Note: the PDK is modified. The flow below ran on ASAP7 with modified .lib files, in which the cells' delays, pin capacitances and power were randomly rescaled. The results are therefore not those of the original ASAP7. The other PDK files (.lef, .gds, wire RC) are unchanged.

`src/rtl/imm_pkg.sv`:
```
// Shared types for the immediate encoder: beat widths, FSM states and
// the constant classification used by both encoder and assembler checker.
package imm_pkg;

    localparam int IMM_W   = 8;
    localparam int CONST_W = 16;

    typedef enum logic [1:0] {
        IDLE,
        ONE,
        HI,
        LO
    } state_t;

    typedef enum logic [1:0] {
        ZFIT,
        SFIT,
        SPLIT
    } imm_class_t;

endpackage

```
`src/rtl/imm_classify.sv`:
```
// Combinational classifier: decides whether a 16-bit constant fits one
// zero-extended beat, one sign-extended beat, or needs a high/low split.
module imm_classify
    import imm_pkg::*;
(
    input  logic [CONST_W-1:0] value,
    input  logic               signed_mode,
    output imm_class_t         cls
);

    // Zero-extension wins over sign-extension so 0x0000..0x00FF never carry sext.
    always_comb begin
        cls = SPLIT;
        if (value[CONST_W-1:IMM_W] == '0) begin
            cls = ZFIT;
        end else if (signed_mode && (&value[CONST_W-1:IMM_W-1])) begin
            cls = SFIT;
        end
    end

endmodule

```
`src/rtl/imm_encoder.sv`:
```
// Streaming immediate encoder: turns one 16-bit constant into one or two
// registered 8-bit beats and keeps saturating fit/split statistics.
module imm_encoder
    import imm_pkg::*;
#(
    parameter int CNT_W = 16
) (
    input  logic               clk,
    input  logic               rst,
    input  logic               in_valid,
    output logic               in_ready,
    input  logic [CONST_W-1:0] in_value,
    input  logic               in_signed,
    output logic               out_valid,
    input  logic               out_ready,
    output logic [IMM_W-1:0]   out_imm,
    output logic               out_sext,
    output logic               out_hi,
    output logic               out_last,
    output logic [CNT_W-1:0]   fit_count,
    output logic [CNT_W-1:0]   split_count
);

    localparam logic [CNT_W-1:0] CNT_ONE = {{(CNT_W-1){1'b0}}, 1'b1};

    state_t           state;
    imm_class_t       cls;
    logic [IMM_W-1:0] lo_byte;
    logic             accept;

    imm_classify u_classify (
        .value       (in_value),
        .signed_mode (in_signed),
        .cls         (cls)
    );

    // A new constant may replace a final beat only in the cycle that beat leaves.
    assign in_ready  = (state == IDLE) || (((state == ONE) || (state == LO)) && out_ready);
    assign accept    = in_valid && in_ready;
    assign out_valid = (state != IDLE);

    always_ff @(posedge clk) begin
        if (rst) begin
            state       <= IDLE;
            out_imm     <= '0;
            out_sext    <= 1'b0;
            out_hi      <= 1'b0;
            out_last    <= 1'b0;
            lo_byte     <= '0;
            fit_count   <= '0;
            split_count <= '0;
        end else if (accept) begin
            if (cls == SPLIT) begin
                state    <= HI;
                out_imm  <= in_value[CONST_W-1:IMM_W];
                out_sext <= 1'b0;
                out_hi   <= 1'b1;
                out_last <= 1'b0;
                lo_byte  <= in_value[IMM_W-1:0];
                if (split_count != '1) begin
                    split_count <= split_count + CNT_ONE;
                end
            end else begin
                state    <= ONE;
                out_imm  <= in_value[IMM_W-1:0];
                out_sext <= (cls == SFIT);
                out_hi   <= 1'b0;
                out_last <= 1'b1;
                if (fit_count != '1) begin
                    fit_count <= fit_count + CNT_ONE;
                end
            end
        end else if (out_ready) begin
            case (state)
                HI: begin
                    state    <= LO;
                    out_imm  <= lo_byte;
                    out_sext <= 1'b0;
                    out_hi   <= 1'b0;
                    out_last <= 1'b1;
                end
                ONE, LO: state <= IDLE;
                default: state <= IDLE;
            endcase
        end
    end

endmodule
```
`config.mk`:
```
export PLATFORM = asap7
export DESIGN_NAME = imm_encoder
export DESIGN_NICKNAME = d
export VERILOG_FILES = /design/src/rtl/imm_pkg.sv /design/src/rtl/imm_classify.sv /design/src/rtl/imm_encoder.sv
export SDC_FILE = /design/constraint.sdc
export NUM_CORES = 1
export LEC_CHECK = 0
export BUFFER_PORTS_ARGS = -buffer_cell BUFx2_ASAP7_75t_R
export CAP_MARGIN = 20
export CORE_MARGIN = 1.2
export CORE_UTILIZATION = 30
export CORNER = TC
export CTS_CLUSTER_DIAMETER = 50
export DETAILED_ROUTE_END_ITERATION = 16
export PLACE_DENSITY = 0.56
export REMOVE_ABC_BUFFERS = 1
export SLEW_MARGIN = 20
export SYNTH_ARGS = -nofsm -noshare
export SYNTH_HDL_FRONTEND = slang
export SYNTH_SLANG_ARGS = --single-unit
export TC_NLDM_LIB_FILES = /design/modified/asap7sc7p5t_AO_RVT_TT_nldm_211120.lib /design/modified/asap7sc7p5t_INVBUF_RVT_TT_nldm_220122.lib /design/modified/asap7sc7p5t_OA_RVT_TT_nldm_211120.lib /design/modified/asap7sc7p5t_SIMPLE_RVT_TT_nldm_211120.lib /design/modified/asap7sc7p5t_SEQ_RVT_TT_nldm_220123.lib
```
`constraint.sdc`:
```
# times in ps, capacitances in fF
create_clock -name clk -period 415 [get_ports clk]
set_input_delay 20.75 -clock clk [delete_from_list [all_inputs] [get_ports clk]]
set_output_delay 20.75 -clock clk [all_outputs]
set_load 5 [all_outputs]
```
`asap7_excerpts/config.mk`:
```
# Some lines of asap7/config.mk
# A value set with ?= is a default, which the design's own settings replace.
export DONT_USE_CELLS          = *x1p*_ASAP7* *xp*_ASAP7*
export DONT_USE_CELLS          += SDF* ICG*
export IO_PLACER_H             ?= M4
export IO_PLACER_V             ?= M5
export MIN_ROUTING_LAYER       ?= M2
export MIN_CLK_ROUTING_LAYER   ?= M4
export MAX_ROUTING_LAYER       ?= M7
```
`asap7_excerpts/tech.lef`:
```
# Some lines of asap7/lef/asap7_tech_1x_201209.lef
LAYER M1
  TYPE ROUTING ;
  DIRECTION VERTICAL ;
  PITCH 0.036 ;
  WIDTH 0.018 ;
END M1
LAYER M2
  TYPE ROUTING ;
  DIRECTION HORIZONTAL ;
  WIDTH 0.018 ;
  PITCH 0.045 0.036 ;
END M2
LAYER M3
  TYPE ROUTING ;
  DIRECTION VERTICAL ;
  PITCH 0.036 ;
  WIDTH 0.018 ;
END M3
LAYER M4
  TYPE ROUTING ;
  DIRECTION HORIZONTAL ;
  PITCH 0.048 ;
  WIDTH 0.024 ;
END M4
LAYER M5
  TYPE ROUTING ;
  DIRECTION VERTICAL ;
  PITCH 0.048 ;
  WIDTH 0.024 ;
END M5
LAYER M6
  TYPE ROUTING ;
  DIRECTION HORIZONTAL ;
  PITCH 0.064 ;
  WIDTH 0.032 ;
END M6
LAYER M7
  TYPE ROUTING ;
  DIRECTION VERTICAL ;
  PITCH 0.064 ;
  WIDTH 0.032 ;
  TYPE ROUTING ;
  DIRECTION VERTICAL ;
END M7
# Some lines of asap7/lef/asap7sc7p5t_28_R_1x_220121a.lef
SITE asap7sc7p5t
  CLASS CORE ;
  SIZE 0.054 BY 0.270 ;
END asap7sc7p5t
```
`asap7_excerpts/setRC.tcl`:
```
# Some lines of asap7/setRC.tcl
# Resistance in kohm and capacitance in fF, per um of wire. Final timing uses extracted values instead.
set_layer_rc -layer M2 -resistance 4.62311E-02 -capacitance 1.84542E-01
set_layer_rc -layer M3 -resistance 3.63251E-02 -capacitance 1.53955E-01
set_layer_rc -layer M4 -resistance 2.03083E-02 -capacitance 1.89434E-01
set_layer_rc -layer M5 -resistance 1.93005E-02 -capacitance 1.71593E-01
set_layer_rc -layer M6 -resistance 1.18619E-02 -capacitance 1.76146E-01
set_layer_rc -layer M7 -resistance 1.25311E-02 -capacitance 1.47030E-01
set_wire_rc -signal -resistance 3.23151E-02 -capacitance 1.73323E-01
set_wire_rc -clock -resistance 5.13971E-02 -capacitance 1.44549E-01
```
`asap7_excerpts/modified/cells.lib`:
```
/* modified .lib: these are not the original PDK's values */
/* Excerpt of the modified library that the flow read. It holds, for a selection of cell families,
   the type with the most total area after synthesis of the first run. Some cells of the worst setup
   path after synthesis of the first run are included. Delay tables are given for some arcs of that
   path, cut to the rows and columns near its slews and loads. Where several tables fit an arc's
   edges, the slowest sets its delay; tables that set no delay on this path are left out. Further
   tables are examples, with their first few index points only. All files have the units and
   conditions of the first. Everything else is left out. */
/* /design/modified/asap7sc7p5t_AO_RVT_TT_nldm_211120.lib (modified) */
library (asap7sc7p5t_AO_RVT_TT_nldm_211120) {
  delay_model : table_lookup;
  capacitive_load_unit (1,ff);
  leakage_power_unit : "1pW";
  time_unit : "1ps";
  voltage_unit : "1V";
  nom_voltage : 0.7;
  lu_table_template (delay_template_7x7_x1) {
    variable_1 : input_net_transition;
    variable_2 : total_output_net_capacitance;
  }
  cell (AO221x1_ASAP7_75t_R) {
    area : 0.1458;
    leakage_power () {
      value : 85.8918;
    }
    pin (Y) {
      direction : output;
      function : "(A1 * A2) + (B1 * B2) + (C)";
      max_capacitance : 46.08;
      timing () {
        related_pin : "A1";
        timing_sense : positive_unate;
        timing_type : combinational;
        cell_rise (delay_template_7x7_x1) {
          index_1 ("5, 10, 20");
          index_2 ("0.72, 1.44");
          values ( \
            "27.102, 31.1298", \
            "28.627, 32.6512", \
            "32.0807, 36.1142" \
          );
        }
      }
    }
    pin (A1) {
      direction : input;
      capacitance : 0.434157;
      rise_capacitance : 0.427727;
      fall_capacitance : 0.434157;
    }
    pin (A2) {
      direction : input;
      capacitance : 0.402598;
      rise_capacitance : 0.400561;
      fall_capacitance : 0.402598;
    }
    pin (B1) {
      direction : input;
      capacitance : 0.476409;
      rise_capacitance : 0.476233;
      fall_capacitance : 0.476409;
    }
    pin (B2) {
      direction : input;
      capacitance : 0.446158;
      rise_capacitance : 0.446158;
      fall_capacitance : 0.441053;
    }
    pin (C) {
      direction : input;
      capacitance : 0.443125;
      rise_capacitance : 0.437232;
      fall_capacitance : 0.443125;
    }
  }
}
/* /design/modified/asap7sc7p5t_INVBUF_RVT_TT_nldm_220122.lib (modified) */
library (asap7sc7p5t_INVBUF_RVT_TT_nldm_211120) {
  lu_table_template (delay_template_7x7_x1) {
    variable_1 : input_net_transition;
    variable_2 : total_output_net_capacitance;
  }
  power_lut_template (power_template_7x7_x1) {
    variable_1 : input_transition_time;
    variable_2 : total_output_net_capacitance;
  }
  cell (BUFx2_ASAP7_75t_R) {
    area : 0.0729;
    leakage_power () {
      value : 49.1134;
    }
    pin (Y) {
      direction : output;
      function : "A";
      max_capacitance : 92.16;
      timing () {
        related_pin : "A";
        timing_sense : positive_unate;
        timing_type : combinational;
        cell_rise (delay_template_7x7_x1) {
          index_1 ("5, 10");
          index_2 ("1.44, 2.88, 5.76");
          values ( \
            "18.1674, 21.7244, 28.134", \
            "20.0745, 23.5567, 30.0838" \
          );
        }
      }
      internal_power () {
        related_pin : "A";
        rise_power (power_template_7x7_x1) {
          index_1 ("5, 10");
          index_2 ("1.44, 2.88, 5.76");
          values ( \
            "0.149462, 0.156609, 0.163064", \
            "0.146327, 0.152881, 0.16019" \
          );
        }
      }
    }
    pin (A) {
      direction : input;
      capacitance : 0.411395;
      rise_capacitance : 0.411395;
      fall_capacitance : 0.411357;
    }
  }
  cell (INVx1_ASAP7_75t_R) {
    area : 0.04374;
    leakage_power () {
      value : 38.8807;
    }
    pin (Y) {
      direction : output;
      function : "!A";
      max_capacitance : 46.08;
      timing () {
        related_pin : "A";
        timing_sense : negative_unate;
        timing_type : combinational;
        cell_rise (delay_template_7x7_x1) {
          index_1 ("5, 10, 20");
          index_2 ("0.72, 1.44");
          values ( \
            "11.3277, 16.1396", \
            "14.267, 19.0501", \
            "19.0128, 25.0405" \
          );
        }
      }
    }
    pin (A) {
      direction : input;
      capacitance : 0.440149;
      rise_capacitance : 0.440149;
      fall_capacitance : 0.439949;
    }
  }
}
/* /design/modified/asap7sc7p5t_OA_RVT_TT_nldm_211120.lib (modified) */
library (asap7sc7p5t_OA_RVT_TT_nldm_211120) {
  lu_table_template (delay_template_7x7_x1) {
    variable_1 : input_net_transition;
    variable_2 : total_output_net_capacitance;
  }
  power_lut_template (power_template_7x7_x1) {
    variable_1 : input_transition_time;
    variable_2 : total_output_net_capacitance;
  }
  cell (OA211x2_ASAP7_75t_R) {
    area : 0.11664;
    leakage_power () {
      value : 110.912;
    }
    pin (Y) {
      direction : output;
      function : "(A1 * B * C) + (A2 * B * C)";
      max_capacitance : 92.16;
      timing () {
        related_pin : "A1";
        timing_sense : positive_unate;
        timing_type : combinational;
        cell_rise (delay_template_7x7_x1) {
          index_1 ("5, 10, 20");
          index_2 ("1.44, 2.88");
          values ( \
            "29.6961, 34.4221", \
            "31.2866, 36.0185", \
            "34.7804, 39.4952" \
          );
        }
      }
      internal_power () {
        related_pin : "C";
        when : "(!A1 * A2 * B)";
        rise_power (power_template_7x7_x1) {
          index_1 ("5, 10, 20");
          index_2 ("1.44, 2.88, 5.76");
          values ( \
            "0.155083, 0.160177, 0.166686", \
            "0.153459, 0.158668, 0.165623", \
            "0.152302, 0.157111, 0.163649" \
          );
        }
      }
    }
    pin (A1) {
      direction : input;
      capacitance : 0.409997;
      rise_capacitance : 0.405823;
      fall_capacitance : 0.409997;
    }
    pin (A2) {
      direction : input;
      capacitance : 0.434203;
      rise_capacitance : 0.433987;
      fall_capacitance : 0.434203;
    }
    pin (B) {
      direction : input;
      capacitance : 0.330802;
      rise_capacitance : 0.330802;
      fall_capacitance : 0.325541;
    }
    pin (C) {
      direction : input;
      capacitance : 0.339741;
      rise_capacitance : 0.339741;
      fall_capacitance : 0.332519;
    }
  }
}
/* /design/modified/asap7sc7p5t_SIMPLE_RVT_TT_nldm_211120.lib (modified) */
library (asap7sc7p5t_SIMPLE_RVT_TT_nldm_211120) {
  lu_table_template (delay_template_7x7_x1) {
    variable_1 : input_net_transition;
    variable_2 : total_output_net_capacitance;
  }
  cell (AND2x4_ASAP7_75t_R) {
    area : 0.1458;
    pin (Y) {
      direction : output;
      function : "(A * B)";
      max_capacitance : 184.32;
      timing () {
        related_pin : "B";
        timing_sense : positive_unate;
        timing_type : combinational;
        cell_rise (delay_template_7x7_x1) {
          index_1 ("10, 20, 40");
          index_2 ("2.88, 5.76");
          values ( \
            "35.3131, 41.5784", \
            "40.9099, 47.1594", \
            "49.477, 55.8829" \
          );
        }
      }
    }
    pin (A) {
      direction : input;
      capacitance : 0.767115;
      rise_capacitance : 0.767115;
      fall_capacitance : 0.750105;
    }
    pin (B) {
      direction : input;
      capacitance : 0.739813;
      rise_capacitance : 0.739088;
      fall_capacitance : 0.739813;
    }
  }
  cell (AND3x1_ASAP7_75t_R) {
    area : 0.08748;
    leakage_power () {
      value : 35.266;
    }
    pin (Y) {
      direction : output;
      function : "(A * B * C)";
      max_capacitance : 46.08;
    }
    pin (A) {
      direction : input;
      capacitance : 0.442316;
      rise_capacitance : 0.441827;
      fall_capacitance : 0.442316;
    }
    pin (B) {
      direction : input;
      capacitance : 0.414761;
      rise_capacitance : 0.414761;
      fall_capacitance : 0.405826;
    }
    pin (C) {
      direction : input;
      capacitance : 0.414217;
      rise_capacitance : 0.414217;
      fall_capacitance : 0.404458;
    }
  }
  cell (NAND2x1_ASAP7_75t_R) {
    area : 0.08748;
    leakage_power () {
      value : 47.4425;
    }
    pin (Y) {
      direction : output;
      function : "(!A) + (!B)";
      max_capacitance : 46.08;
      timing () {
        related_pin : "A";
        timing_sense : negative_unate;
        timing_type : combinational;
        cell_rise (delay_template_7x7_x1) {
          index_1 ("5, 10, 20");
          index_2 ("0.72, 1.44, 2.88");
          values ( \
            "11.6224, 14.9423, 21.4175", \
            "13.5436, 16.9725, 23.4261", \
            "17.6408, 21.005, 27.5387" \
          );
        }
      }
    }
    pin (A) {
      direction : input;
      capacitance : 0.930772;
      rise_capacitance : 0.930772;
      fall_capacitance : 0.896733;
    }
    pin (B) {
      direction : input;
      capacitance : 0.930911;
      rise_capacitance : 0.929512;
      fall_capacitance : 0.930911;
    }
  }
  cell (NOR2x1_ASAP7_75t_R) {
    area : 0.08748;
    leakage_power () {
      value : 31.1839;
    }
    pin (Y) {
      direction : output;
      function : "(!A * !B)";
      max_capacitance : 46.08;
      timing () {
        related_pin : "A";
        timing_sense : negative_unate;
        timing_type : combinational;
        cell_rise (delay_template_7x7_x1) {
          index_1 ("40, 80, 160");
          index_2 ("1.44, 2.88, 5.76");
          values ( \
            "27.0022, 35.8297, 51.227", \
            "34.0504, 45.1531, 63.3481", \
            "42.4885, 57.2753, 80.857" \
          );
        }
      }
    }
    pin (A) {
      direction : input;
      capacitance : 0.801088;
      rise_capacitance : 0.770994;
      fall_capacitance : 0.801088;
    }
    pin (B) {
      direction : input;
      capacitance : 0.813744;
      rise_capacitance : 0.813744;
      fall_capacitance : 0.811768;
    }
  }
  cell (OR4x1_ASAP7_75t_R) {
    area : 0.10206;
    leakage_power () {
      value : 58.6258;
    }
    pin (Y) {
      direction : output;
      function : "(A) + (B) + (C) + (D)";
      max_capacitance : 46.08;
    }
    pin (A) {
      direction : input;
      capacitance : 0.494825;
      rise_capacitance : 0.494825;
      fall_capacitance : 0.491773;
    }
    pin (B) {
      direction : input;
      capacitance : 0.45804;
      rise_capacitance : 0.449091;
      fall_capacitance : 0.45804;
    }
    pin (C) {
      direction : input;
      capacitance : 0.454655;
      rise_capacitance : 0.445734;
      fall_capacitance : 0.454655;
    }
    pin (D) {
      direction : input;
      capacitance : 0.470803;
      rise_capacitance : 0.460477;
      fall_capacitance : 0.470803;
    }
  }
  cell (OR5x1_ASAP7_75t_R) {
    area : 0.11664;
    pin (Y) {
      direction : output;
      function : "(A) + (B) + (C) + (D) + (E)";
      max_capacitance : 46.08;
      timing () {
        related_pin : "D";
        timing_sense : positive_unate;
        timing_type : combinational;
        cell_fall (delay_template_7x7_x1) {
          index_1 ("40, 80");
          index_2 ("0.72, 1.44, 2.88, 5.76");
          values ( \
            "75.5523, 82.2246, 92.8931, 110.327", \
            "83.5761, 90.4215, 101.337, 118.965" \
          );
        }
      }
    }
    pin (A) {
      direction : input;
      capacitance : 0.428829;
      rise_capacitance : 0.428829;
      fall_capacitance : 0.427697;
    }
    pin (B) {
      direction : input;
      capacitance : 0.389824;
      rise_capacitance : 0.380269;
      fall_capacitance : 0.389824;
    }
    pin (C) {
      direction : input;
      capacitance : 0.388445;
      rise_capacitance : 0.378617;
      fall_capacitance : 0.388445;
    }
    pin (D) {
      direction : input;
      capacitance : 0.388968;
      rise_capacitance : 0.379344;
      fall_capacitance : 0.388968;
    }
    pin (E) {
      direction : input;
      capacitance : 0.419934;
      rise_capacitance : 0.409612;
      fall_capacitance : 0.419934;
    }
  }
  cell (OR5x2_ASAP7_75t_R) {
    area : 0.13122;
    pin (Y) {
      direction : output;
      function : "(A) + (B) + (C) + (D) + (E)";
      max_capacitance : 92.16;
      timing () {
        related_pin : "E";
        timing_sense : positive_unate;
        timing_type : combinational;
        cell_rise (delay_template_7x7_x1) {
          index_1 ("40, 80");
          index_2 ("1.44, 2.88");
          values ( \
            "50.0387, 55.311", \
            "64.942, 70.5155" \
          );
        }
      }
    }
    pin (A) {
      direction : input;
      capacitance : 0.429197;
      rise_capacitance : 0.429197;
      fall_capacitance : 0.427418;
    }
    pin (B) {
      direction : input;
      capacitance : 0.389667;
      rise_capacitance : 0.38005;
      fall_capacitance : 0.389667;
    }
    pin (C) {
      direction : input;
      capacitance : 0.388136;
      rise_capacitance : 0.37835;
      fall_capacitance : 0.388136;
    }
    pin (D) {
      direction : input;
      capacitance : 0.389396;
      rise_capacitance : 0.378944;
      fall_capacitance : 0.389396;
    }
    pin (E) {
      direction : input;
      capacitance : 0.42014;
      rise_capacitance : 0.408943;
      fall_capacitance : 0.42014;
    }
  }
  cell (XNOR2x2_ASAP7_75t_R) {
    area : 0.16038;
    leakage_power () {
      value : 134.826;
    }
    pin (Y) {
      direction : output;
      function : "(A * B) + (!A * !B)";
      max_capacitance : 92.16;
      timing () {
        related_pin : "B";
        timing_sense : positive_unate;
        timing_type : combinational;
        when : "A";
        cell_rise (delay_template_7x7_x1) {
          index_1 ("20, 40");
          index_2 ("1.44, 2.88, 5.76");
          values ( \
            "38.3042, 43.5923, 52.7037", \
            "46.5565, 51.9178, 61.019" \
          );
        }
      }
    }
    pin (A) {
      direction : input;
      capacitance : 0.807304;
      rise_capacitance : 0.803766;
      fall_capacitance : 0.807304;
    }
    pin (B) {
      direction : input;
      capacitance : 0.780489;
      rise_capacitance : 0.780489;
      fall_capacitance : 0.693689;
    }
  }
}
/* /design/modified/asap7sc7p5t_SEQ_RVT_TT_nldm_220123.lib (modified) */
library (asap7sc7p5t_SEQ_RVT_TT_nldm_220123) {
  lu_table_template (delay_template_7x7) {
    variable_1 : input_net_transition;
    variable_2 : total_output_net_capacitance;
  }
  power_lut_template (passive_power_template_7x1) {
    variable_1 : input_transition_time;
  }
  cell (DFFHQNx1_ASAP7_75t_R) {
    area : 0.2916;
    leakage_power () {
      value : 163.113;
    }
    pin (QN) {
      direction : output;
      function : "IQN";
      max_capacitance : 46.08;
      timing () {
        related_pin : "CLK";
        timing_sense : non_unate;
        timing_type : rising_edge;
        cell_fall (delay_template_7x7) {
          index_1 ("5, 10");
          index_2 ("1.44, 2.88");
          values ( \
            "63.2864, 73.6811", \
            "65.4581, 75.8539" \
          );
        }
      }
    }
    pin (CLK) {
      direction : input;
      capacitance : 0.43201;
      rise_capacitance : 0.431765;
      fall_capacitance : 0.43201;
      internal_power () {
        when : "(!D * !QN)";
        fall_power (passive_power_template_7x1) {
          index_1 ("5, 10");
          values ( \
            "0.464808, 0.462028" \
          );
        }
      }
    }
    pin (D) {
      direction : input;
      capacitance : 0.508528;
      rise_capacitance : 0.508528;
      fall_capacitance : 0.505692;
    }
    ff (IQN,IQNN) {
      clocked_on : "CLK";
      next_state : "!D";
    }
  }
}
```
# results with the modified .lib
=== After elaboration in Yosys (flattened, before gate mapping) ===
Index checks and enable logic that the tools add are counted.

* Flip-flop bits (word level): 53
* Output and inout bits: 45
* Word-level logic and storage cells: 53

* Add/subtract/negate cells: 2
* Eq/ne operators: 7
* Multiplexer cells: 20
* Bitwise gates (word level): 1
* Reduce and logical (&&, ||, !) cells: 15

{| class="wikitable"
|+ Operators with widths
! operator !! number
|-
| 16-bit by 1-bit adder with 16-bit output (second input constant) || 2
|-
| 8-bit two-way mux || 4
|-
| 16-bit inequality test (second input constant) || 2
|-
| 2-bit two-way mux || 6
|-
| 1-bit two-way mux || 10
|-
| 9-bit AND reduction || 1
|-
| 8-bit zero test || 1
|-
| 2-bit equality test (second input constant) || 3
|-
| 3-bit AND reduction || 2
|-
| 2-bit nonzero test || 3
|-
| 2-bit by 1-bit equality test with 1-bit output (second input constant) || 2
|-
| 2-bit AND reduction || 2
|-
| 1-bit logical AND || 3
|-
| 2-bit zero test || 1
|-
| 1-bit logical OR || 2
|-
| 1-bit NOT || 1
|}

=== Logic depth before layout (Yosys ltp) ===
Gate-level depths: netlist of the first run.

* Depth after elaboration: 7
* Mapped depth: 9

=== By module ===
Synthesis of the first run repeated with hierarchy kept, for this count alone.

* Cells, all modules: 388
* Area total of the unflattened synthesis: 44.892 µm²

{| class="wikitable"
|+ By module, submodules not included
! module !! instances !! cells each !! area an instance (µm²)
|-
| imm_encoder || 1 || 380 || 43.988
|-
| imm_classify || 1 || 8 || 0.904
|}

=== Least setup slack after synthesis of the first run ===
OpenSTA, ideal clock, no wires.

* Kind: register -> register
* From: reg fit_count[3]
* To: reg fit_count[9]
* Data arrival time: 413.9 ps
* Required time: 389.5 ps
* Setup slack: -24.4 ps
* Stages on the path, launching flop included: 7
* Period minus slack after synthesis: 439.4 ps
* Cells stage by stage: DFFHQNx1 OR5x1 OR5x1 NOR2x1 OR5x2 XNOR2x2 AND2x4

* Cells in the longest elaborated chain, start to end: 2

{| class="wikitable"
|+ Ends and longest elaborated chain
! item !! RTL line !! text
|-
| from (decl) || imm_encoder.sv:20 || <nowiki>output logic [CNT_W-1:0] fit_count,</nowiki>
|-
| from (signal assigned) || imm_encoder.sv:70 || <nowiki>fit_count <= fit_count + CNT_ONE;</nowiki>
|-
| branches (longest 2 deep; another with 16-bit by 1-bit adder with 16-bit output) || -- ||
|}

Several ways; the timed one is not identified.
A chain may end at the register's enable or synchronous reset.

=== Final worst setup path of the first run ===
* From: reg split_count[8]
* To: reg split_count[4]

* Cells in the longest elaborated chain, start to end: 2

{| class="wikitable"
|+ Ends and longest elaborated chain
! item !! RTL line !! text
|-
| from (decl) || imm_encoder.sv:21 || <nowiki>output logic [CNT_W-1:0] split_count</nowiki>
|-
| from (signal assigned) || imm_encoder.sv:61 || <nowiki>split_count <= split_count + CNT_ONE;</nowiki>
|-
| 16-bit inequality test || imm_encoder.sv:60 || <nowiki>if (split_count != '1) begin</nowiki>
|-
| 3-bit AND reduction (no source line) || -- ||
|}

No other way between the ends.

=== Cells and area after synthesis of the first run, for the excerpt's cell types ===
{| class="wikitable"
|+ Cells by type
! cell type !! number !! area (µm²)
|-
| DFFHQNx1 || 53 || 15.455
|-
| BUFx2 || 39 || 2.843
|-
| OA211x2 || 21 || 2.449
|-
| INVx1 || 48 || 2.100
|-
| XNOR2x2 || 12 || 1.925
|-
| AND3x1 || 18 || 1.575
|-
| OR4x1 || 13 || 1.327
|-
| NAND2x1 || 14 || 1.225
|-
| AO221x1 || 8 || 1.166
|-
| NOR2x1 || 10 || 0.875
|-
| OR5x1 || 4 || 0.467
|-
| AND2x4 || 2 || 0.292
|-
| OR5x2 || 1 || 0.131
|-
| types not in the excerpt (17) || 82 || 8.515
|-
| all cells || 325 || 40.343
|}

=== Cell delays on the worst setup path before layout of the first run ===
OpenSTA, ideal clock, no wires.

* Kind: register -> register
* Launch clock arrival: 0.0 ps

{| class="wikitable"
|+ Arc by arc
! cell type !! pins !! edge in and out !! input slew (ps) !! output load (fF) !! cell delay (ps)
|-
| DFFHQNx1 || CLK to QN || rise to fall || 0.0 || 2.50 || 68.7
|-
| OR5x1 || D to Y || fall to fall || 40.4 || 2.63 || 91.2
|-
| OR5x1 || D to Y || fall to fall || 44.2 || 2.95 || 94.2
|-
| NOR2x1 || A to Y || fall to rise || 47.2 || 2.74 || 36.6
|-
| OR5x2 || E to Y || rise to rise || 43.0 || 2.00 || 53.2
|-
| XNOR2x2 || B to Y || rise to rise || 22.0 || 0.74 || 36.5
|-
| AND2x4 || B to Y || rise to rise || 15.9 || 0.51 || 33.4
|}

* Data arrival time: 413.9 ps
* Required time: 389.5 ps
* Setup slack: -24.4 ps

# results with the modified .lib
==> flow_metrics.tcl, run 1 <==
set metrics [dict create \
    outcome "finished, final reports clean" \
    power_w 0.000250 \
    hold_class "in2reg" \
    finalSetupViolations 0 \
    crit_fanout 7 \
    io_pins 66 \
    dr.first_iter.drc_count 75 \
    hpwlAfterDp_microns 646 \
    critPathSlowestCell "OR4x1" \
    cts-root-buf "BUFx4" \
    clock_path_buffers 2 \
    crit_path_start "split_count[8]" \
    finish.utilization_pct 38.2 \
    criticalPathCategory "reg2reg" \
    syn_avg_cell_area_sq_um 0.124 \
    routed-wl-m3_microns 394 \
    finalHoldViolCount 0 \
    cp_slowest_stage_delay_ps 79 \
    maxCapViolCount 0 \
    n_antenna_cell 0 \
    crit_top_cell "OR4x1" \
    async_flop_share_pct 0 \
    slew_violations 0 \
    wl_per_cell_microns 1.70 \
    synth_cells 325 \
    m2_length_microns 348 \
    cts_buffers 5 \
    via_per_inst 6.06 \
    synthFlopType "DFFHQNx1" \
    power_density_mw_per_mm2 5010 \
    synth.most_common_cell "DFFHQNx1" \
    ys_top_cells_by_count "53 x DFFHQNx1, 48 x INVx1, 39 x BUFx2" \
    synth_area_leaders "DFFHQNx1 38%, BUFx2 7.0%, OA211x2 6.1%, INVx1 5.2%, XNOR2x2 4.8%" \
    die_w_microns 14.0 \
    slew_headroom_pct 41.1 \
    dr.pass1.iters 4 \
    h-tree-depth 2 \
    tightestPinTransition_ps 188 \
    syn_to_final_growth_pct 23.6 \
    worst_ep_arrival_time_ps 456 \
    yosysUniqueCellTypes 30 \
    cts_tree "done" \
    yosys.area.top_type "DFFHQNx1" \
    period_minus_slack_ps 410 \
    grt_pass1_vias 2991 \
    synth_area_sq_um 40.3 \
    finalSetupTns_ps 0 \
    insertion_delay_ps 62 \
    initial_core_util_pct 30.9 \
    grt_start_max_net_pins 41 \
    cts.sinks 53 \
    path_clk_slew_ps 28 \
    postRouteWirelength_microns 841 \
    ant_nets 0 \
    post-route-cell-area_sq_um 49.9 \
    port_buffers 65 \
    grt_overflow_total 0 \
    start_kind "register" \
    core_area_sq_um 130 \
    netlist.area_leader.share_pct 38.3 \
    drc 0 \
    ys_warn_count 1 \
    die_height_microns 14.0 \
    gp_congestion 0.504 \
    vias 3006 \
    ys_ff_latch 53 \
    placed_area_sq_um 47.7 \
    skew_ps 3.59 \
    rsz0062_at_grt "true" \
    reg2reg_from "split_count[8]" \
    route.m4.wl_microns 60 \
    crit_path_end_kind "register" \
    yosysSeqAreaShare_pct 38.3 \
    fmax_mhz 2440 \
    fp-row-count 42 \
    irDropWorstVdd_mv 1.79 \
    final_nets 432 \
    drive_gt1_share_pct 48.5 \
    grt_pass1_wl_microns 1350 \
    grtUsageTotal_pct 5.39 \
    leakage_nw 27.2 \
    path_cells "OR4x1 > OR3x1 > OR4x1 > AND4x1 > XNOR2x2 > AND2x4" \
    worstHoldStart "rst" \
    finalCritPeriodShare_pct 98.7 \
    dieArea_sq_um 196 \
    fillers 682 \
    crit_required_ps 461 \
]
[critical path, delay by kind of cell (launching register included)]
family / cells / cell delay (ps)
xor+xnor: 1 / 45
simple gates: 5 / 277
flops: 1 / 71
[path summary, 6_finish.rpt]
path	endpoint	slack, ps	depth (start not counted)
setup / recovery	split_count[4]	5	6
hold / removal	split_count[11]	3	3
setup reg to reg	split_count[4]	5	6
hold reg to reg	fit_count[15]	66	1
[final cells by class]
cell class | count | area [sq um] | area share (%)
Clock inverter | 3 | 0.190 | 0.380
Multi-Input combinational cell | 180 | 19.6 | 39.3
Tap cell | 84 | 2.45 | 4.91
Sequential cell | 53 | 15.5 | 31.0
Clock buffer | 5 | 0.510 | 1.02
Timing Repair Buffer | 119 | 9.30 | 18.6
Inverter | 52 | 2.35 | 4.71
[flip-flops by register name (all words and copies together), names as in the netlist]
register / cells
lo_byte: 8
out_sext: 1
out_hi: 1
split_count: 16
out_imm: 8
state: 2
out_last: 1
fit_count: 16
[report_power, final]
part / switching [W] / internal (W)
clock network: 0.0000452 / 0.0000206
logic: 0.0000293 / 0.0000223
registers: 0.00000328 / 0.000129
total: 0.0000778 / 0.000172
[cells by family (layout without fill, tap and decap cells)]
family                 after synthesis  count (layout)  share of synthesized area (%)
XOR/XNOR                            15              15                           6.07
AO/OA/AOI/OAI                       60              60                           17.7
flip-flops                          53              53                           38.3
buffers and inverters               92             179                           13.2
AND/OR/NAND/NOR                    105             105                           24.8
[per-layer routing]
layer  track usage (%)  part of all wire, %  vias up
M1                   -                    -     1236
M2                11.2                   41     1598
M3                10.8                   47      128
M4                2.43                  7.1       44
M5                1.88                  4.5        0
M6                   0                    0        0
M7                   0                    0        -
[through the flow]
step           instances  hold slack [ps]  worst slack (ps)
6_report             496             3.49              5.20
5_1_grt              496             2.46             -7.93
4_1_cts              491             3.97             0.152
3_5_place_dp         470             54.4             -8.38
3_3_place_gp         470             54.6             -1.90
2_1_floorplan        285             13.2             -89.7
[repair_timing]
action,CTS,global route
setup buffers,2,5
pin swaps,2,13
endpoints found under the setup margin,7,14
hold buffers,11,0
gates resized for setup,0,1
endpoints found under the hold margin,14,0
[layout by cell type, fill, tap and decap left out, drive strengths merged]
| cell type | synthesis | routed |
|---|---|---|
| AOI21 | 2 | 2 |
| AO21 | 3 | 3 |
| DFFHQN | 53 | 53 |
| OAI21 | 14 | 14 |
| AO22 | 1 | 1 |
| AO211 | 1 | 1 |
| BUF | 40 | 124 |
| OR5 | 5 | 5 |
| OR3 | 12 | 12 |
| NAND2 | 14 | 14 |
| INV | 52 | 55 |
| OR4 | 13 | 13 |
| XNOR2 | 15 | 15 |
| NAND3 | 1 | 1 |
| AND2 | 19 | 19 |
| NOR2 | 10 | 10 |
| OA21 | 10 | 10 |
| AO221 | 8 | 8 |
| AND3 | 19 | 19 |
| OA211 | 21 | 21 |
| OR2 | 4 | 4 |
| AND4 | 6 | 6 |
| NOR3 | 2 | 2 |
(Power assumes the default switching activity.)
==> inputs of run 2 (changes only) <==
- SYNTH_HIERARCHICAL: not set -> 1
- SYNTH_MINIMUM_KEEP_SIZE: not set -> 0
# results with the modified .lib
==> flow_metrics.tcl, run 2 <==
set metrics [dict create \
    outcome "finished, final reports clean" \
    finalCritPeriodShare_pct 96.2 \
    fp-row-count 44 \
    swShare_pct 31.3 \
    min_path_cells 3 \
    slew_violations 0 \
    finalSetupTns_ps 0 \
    grt_pass1_vias 3318 \
    cp_slowest_stage_delay_ps 78 \
    multi_input_area_sq_um 22.5 \
    power_switching_w 0.0000810 \
    worstHoldStart "rst" \
    fillers 772 \
    criticalPathCategory "reg2reg" \
    final_common_cell "BUFx2" \
    p_int_w 0.000178 \
    synthFlopType "DFFHQNx1" \
    crit_path_end_kind "register" \
    clock_path_buffers 2 \
    layout_common_cells "73 x BUFx2, 61 x INVx1, 53 x DFFHQNx1" \
    grt_start_max_net_pins 33 \
    dr.first_iter.drc_count 74 \
    final_nets 463 \
    synth_area_leaders "DFFHQNx1 34%, BUFx2 8.8%, AO21x1 8.2%, OA211x2 6.2%, INVx1 6.0%" \
    path_clk_slew_ps 29 \
    dr.pass1.iters 4 \
    die_w_microns 14.6 \
    crit_fanout 5 \
    ys_top_cells_by_count "62 x INVx1, 54 x BUFx2, 53 x DFFHQNx1" \
    hpwlAfterDp_microns 731 \
    vias 3455 \
    dieArea_sq_um 214 \
    worst_ep_arrival_time_ps 457 \
    finish.utilization_pct 36.1 \
    finalHoldViolCount 0 \
    die_height_microns 14.6 \
    netlist.area_leader.share_pct 34.4 \
    power_w 0.000259 \
    postRouteWirelength_microns 953 \
    cts_tree "done" \
    reg_top3 "fit_count (16), split_count (16)" \
    maxCapViolCount 0 \
    leakage_nw 27.4 \
    synth_area_sq_um 44.9 \
    drive_gt1_share_pct 39.7 \
    synth.most_common_cell "INVx1" \
    core_area_sq_um 144 \
    tightestPinTransition_ps 79.5 \
    yosys.area.top_type "DFFHQNx1" \
    port_buffers 65 \
    period_minus_slack_ps 399 \
    fmax_mhz 2500 \
    gr-usage-m2_pct 12.0 \
    hold_class "in2reg" \
    grtUsageTotal_pct 5.42 \
    reg2reg_from "fit_count[2]" \
    initial_core_util_pct 31.1 \
    start_kind "register" \
    crit_top_cell "OR4x1" \
    syn_to_final_growth_pct 16.1 \
    skew_ps 3.29 \
    irDropWorstVdd_mv 1.17 \
    yosysUniqueCellTypes 31 \
    grt_use_m4_pct 1.78 \
    insertion_delay_ps 61 \
    path_cells "OR4x1 > OR4x1 > OR4x1 > OR4x1 > AND3x1" \
    dp.cells 513 \
    reg2reg_to "fit_count[9]" \
    grt_pass1_wl_microns 1530 \
    cts.sinks 53 \
    rsz0062_at_grt "false" \
    cts_buffers 5 \
    via_per_inst 6.51 \
    h-tree-depth 2 \
    synth_cells 388 \
    yosysSeqAreaShare_pct 34.4 \
    combPwrFrac_pct 23.5 \
    instances_no_fill 531 \
    grt_busiest_layer "M2" \
    grt_use_m3_pct 10.8 \
    wl_per_cell_microns 1.79 \
    reg2reg_depth 5 \
    grt_overflow_total 0 \
    drc 0 \
    critPathSlowestCell "DFFHQNx1" \
    gp_congestion 0.579 \
    ys_warn_count 33 \
    cts-root-buf "BUFx4" \
    io_pins 66 \
    syn_avg_cell_area_sq_um 0.116 \
    finalSetupViolations 0 \
    ys_ff_latch 53 \
    clkPwrFrac_pct 25.0 \
    seqPwrFrac_pct 51.4 \
    n_antenna_cell 0 \
    reg2reg_slack_ps 16 \
    hold_end "split_count[15]" \
    async_flop_share_pct 0 \
    slew_headroom_pct 75.2 \
    power_density_mw_per_mm2 4960 \
    crit_required_ps 473 \
    register_area_sq_um 15.5 \
    ant_nets 0 \
]
run 2: changes by cell type after synthesis, sizes merged, moves of 4 or more:
cell / previous run / this run
INV: 52 / 62
AND3: 19 / 24
XNOR2: 15 / 2
AND2: 19 / 9
AO21: 3 / 42
AOI211: 0 / 4
AO221: 8 / 1
OAI21: 14 / 3
AND5: 0 / 4
OA21: 10 / 17
BUF: 40 / 57
AO31: 0 / 4
run 2: area by class of cell:
type | instances | share of cell area [%]
Clock inverter | 3 | 0.364
Inverter | 62 | 5.23
Clock buffer | 5 | 0.979
Multi-Input combinational cell | 216 | 43.2
Tap cell | 88 | 4.92
Timing Repair Buffer | 104 | 15.6
Sequential cell | 53 | 29.6
run 2: timing repair:
| action | in CTS | in global routing |
|---|---|---|
| setup buffers | 0 | 2 |
| setup endpoints to repair | 0 | 1 |
| hold buffers | 8 | 0 |
| gates resized for setup | 0 | 1 |
| endpoints found under the hold margin | 13 | 0 |
run 2: kinds of logic after synthesis:
logic type | count (synthesis) | share of synthesized area [%]
DFF | 53 | 34.4
xor gates and xnor gates | 2 | 0.715
AOI/OAI and AO/OA | 103 | 25.4
buffers and inverters | 119 | 15.7
and+or+nand+nor | 111 | 23.8
run 2: power by group through the flow:
stage / sequential [W] / combinational, W / clock [W]
2_1_floorplan: 0.000138 / 0.0000423 / 0
3_3_place_gp: 0.000138 / 0.0000594 / 0
3_5_place_dp: 0.000139 / 0.0000595 / 0
4_1_cts: 0.000133 / 0.0000609 / 0.0000672
5_1_grt: 0.000133 / 0.0000645 / 0.0000706
6_report: 0.000133 / 0.0000609 / 0.0000647
run 2: how the worst max path moves through the flow:
stage	startpoint	to	slack, ps	cells after the start
6_report	fit_count[2]	fit_count[9]	16	5
5_1_grt	fit_count[2]	fit_count[9]	4	5
4_1_cts	state[0]	split_count[13]	8	7
3_5_place_dp	in_value[12]	fit_count[9]	-26	9
3_3_place_gp	in_value[12]	fit_count[9]	-25	9
2_1_floorplan	state[0]	split_count[5]	-139	6
run 2: layer usage:
metal / vias up / wire (microns)
M2: 1835 / 393
M4: 45 / 65
M6: 0 / 2
M7: - / 0
M5: 2 / 49
M3: 175 / 443
M1: 1398 / -
run 2: stage by stage:
step,hold slack [ps],setup WS [ps],area [sq um]
floorplan,13.2,-139,40.6
global placement,61.3,-24.5,50.5
detailed placement,61.2,-26.0,50.5
CTS,5.44,7.79,51.8
global route,6.07,4.45,52.1
finish,6.43,15.8,52.1
run 2: critical path, delay by kind of cell (launching register included):
| family | cells | cell delay (ps) |
|---|---|---|
| DFF | 1 | 78 |
| and+or+nand+nor | 5 | 318 |
==> inputs of run 3 (changes only) <==
- ABC_AREA: not set -> 1
- PLACE_DENSITY: 0.56 -> 0.55
# results with the modified .lib
==> flow_metrics.tcl, run 3 <==
set metrics [dict create \
    synth.most_common_cell "NAND2x1" \
    async_flop_share_pct 0 \
    worst_ep_arrival_time_ps 418 \
    netlist.area_leader.share_pct 29.5 \
    yosys.area.top_type "DFFHQNx1" \
    cts_buffers 5 \
    synthFlopType "DFFHQNx1" \
    cp_slowest_stage_delay_ps 90 \
    grt_overflow_total 0 \
    reg_top3 "fit_count (16), split_count (16)" \
    leakage_nw 29.7 \
    initial_core_util_pct 30.8 \
    drive_gt1_share_pct 27.9 \
    power_density_mw_per_mm2 4550 \
    criticalPathCategory "reg2reg" \
    insertion_delay_ps 65 \
    grt_pass1_wl_microns 1740 \
    reg2reg_from "state[0]" \
    hpwlAfterDp_microns 830 \
    crit_required_ps 465 \
    n_antenna_cell 0 \
    fp-row-count 48 \
    final_nets 561 \
    cts-root-buf "BUFx4" \
    grt_pass1_vias 3707 \
    synth_area_leaders "DFFHQNx1 29%, AOI21x1 14%, NAND2x1 14%, NOR2x1 13%, OAI21x1 5.3%" \
    dieArea_sq_um 244 \
    reg2reg_to "out_last" \
    min_path_cells 4 \
    layout_common_cells "95 x BUFx2, 85 x NAND2x1, 76 x NOR2x1" \
    cts_tree "done" \
    path_clk_slew_ps 33 \
    synth_area_sq_um 52.4 \
    syn_to_final_growth_pct 19.2 \
    fmax_mhz 2720 \
    core_area_sq_um 170 \
    cpLargestDelayFamily "simple AND/OR/NAND/NOR gates" \
    ys_ff_latch 53 \
    finalSetupViolations 0 \
    grtUsageTotal_pct 5.53 \
    io_pins 66 \
    cts.sinks 53 \
    drc 0 \
    outcome "finished, final reports clean" \
    ys_top_cells_by_count "85 x NAND2x1, 76 x NOR2x1, 64 x AOI21x1" \
    die_w_microns 15.6 \
    tightestPinTransition_ps 160 \
    start_kind "register" \
    finalCritPeriodShare_pct 88.6 \
    hold_class "in2reg" \
    gp_congestion 0.493 \
    slew_violations 0 \
    hold_end "out_imm[5]" \
    yosysSeqAreaShare_pct 29.5 \
    slew_headroom_pct 49.9 \
    dr.pass1.iters 2 \
    path_cells "INVx3 > NAND2x1 > AOI21x1 > INVx3 > NAND2x1 > BUFx3 > OR2x2 > AOI21x1" \
    cts_setup_buffers 0 \
    reg2reg_depth 8 \
    finalHoldViolCount 0 \
    maxCapViolCount 0 \
    skew_ps 5.79 \
    h-tree-depth 2 \
    ant_nets 0 \
    rsz0062_at_grt "false" \
    wl_per_cell_microns 1.68 \
    period_minus_slack_ps 368 \
    yosysUniqueCellTypes 24 \
    critPathSlowestCell "DFFHQNx1" \
    reg2reg_slack_ps 47 \
    die_height_microns 15.6 \
    dr.first_iter.drc_count 30 \
    ys_warn_count 33 \
    irDropWorstVdd_mv 1.48 \
    final_common_cell "BUFx2" \
    grt_start_max_net_pins 37 \
    via_per_inst 5.90 \
    crit_fanout 11 \
    postRouteWirelength_microns 1070 \
    syn_avg_cell_area_sq_um 0.118 \
    crit_path_end_kind "register" \
    vias 3761 \
    finish.utilization_pct 36.7 \
    power_w 0.000284 \
    crit_buf_inv 3 \
    clock_path_buffers 2 \
    synth_cells 444 \
    port_buffers 65 \
    worstHoldStart "in_value[13]" \
]
==> run 3: kinds of logic after synthesis <==
kind of cell | count (synthesis) | share of synthesized area [%]
AOI/OAI and AO/OA | 110 | 24.5
DFF | 53 | 29.5
xor gates and xnor gates | 12 | 3.67
and+or+nand+nor | 188 | 34.1
buffers and inverters | 81 | 8.24
==> run 3: layout make-up <==
cell class	count	area (sq um)
fillers	895	108
multi-input cells	310	32.6
flip-flops and latches	53	15.5
repair buffers	104	7.71
inverters	66	3.12
well taps	96	2.80
clock buffers	5	0.510
clock inverters	3	0.248
==> run 3: per-stage QoR <==
stage | setup TNS [ps] | std cells | cell area [sq um] | setup WS, ps | hold slack (ps)
floorplan | -477 | 429 | 51.2 | -46.2 | 13.2
global placement | 0 | 599 | 59.5 | 47.5 | 36.4
detailed placement | 0 | 599 | 59.5 | 44.5 | 36.5
CTS | 0 | 636 | 62.4 | 46.1 | 0.757
global route | 0 | 637 | 62.5 | 31.8 | 0.108
finish | 0 | 637 | 62.5 | 47.1 | 1.40
==> run 3: how the worst max path moves through the flow <==
stage	startpoint	endpoint	cells after the start
after global placement	in_value[11]	split_count[14]	11
after global routing	state[0]	fit_count[11]	8
final	state[0]	out_last	8
after CTS	state[0]	fit_count[13]	8
after floorplan	state[0]	split_count[11]	7
after detailed placement	in_value[9]	split_count[11]	11
==> run 3: what timing repair did <==
action / in CTS / in global routing
resized for setup: 0 / 0
hold buffers: 29 / 1
endpoints found under the hold margin: 17 / 1
==> run 3: worst register-to-register path: stages, from the launching register on <==
cell and delay, ps:
DFFHQNx1 90, INVx3 26, NAND2x1 29, AOI21x1 32, INVx3 39, NAND2x1 35, BUFx3 44, OR2x2 48
AOI21x1 13
==> run 3: routing by layer <==
metal	wire length (microns)	track usage [%]	part of all wire, %
M2	434	11.9	40
M3	527	11.3	49
M4	60	1.65	5.6
M5	50	2.04	4.7
M6	0	0	0
M7	0	0	0
==> run 3: power breakdown <==
part	internal, W	switching [W]
registers	0.000132	0.00000460
clock network	0.0000213	0.0000495
logic	0.0000258	0.0000511
total	0.000179	0.000105
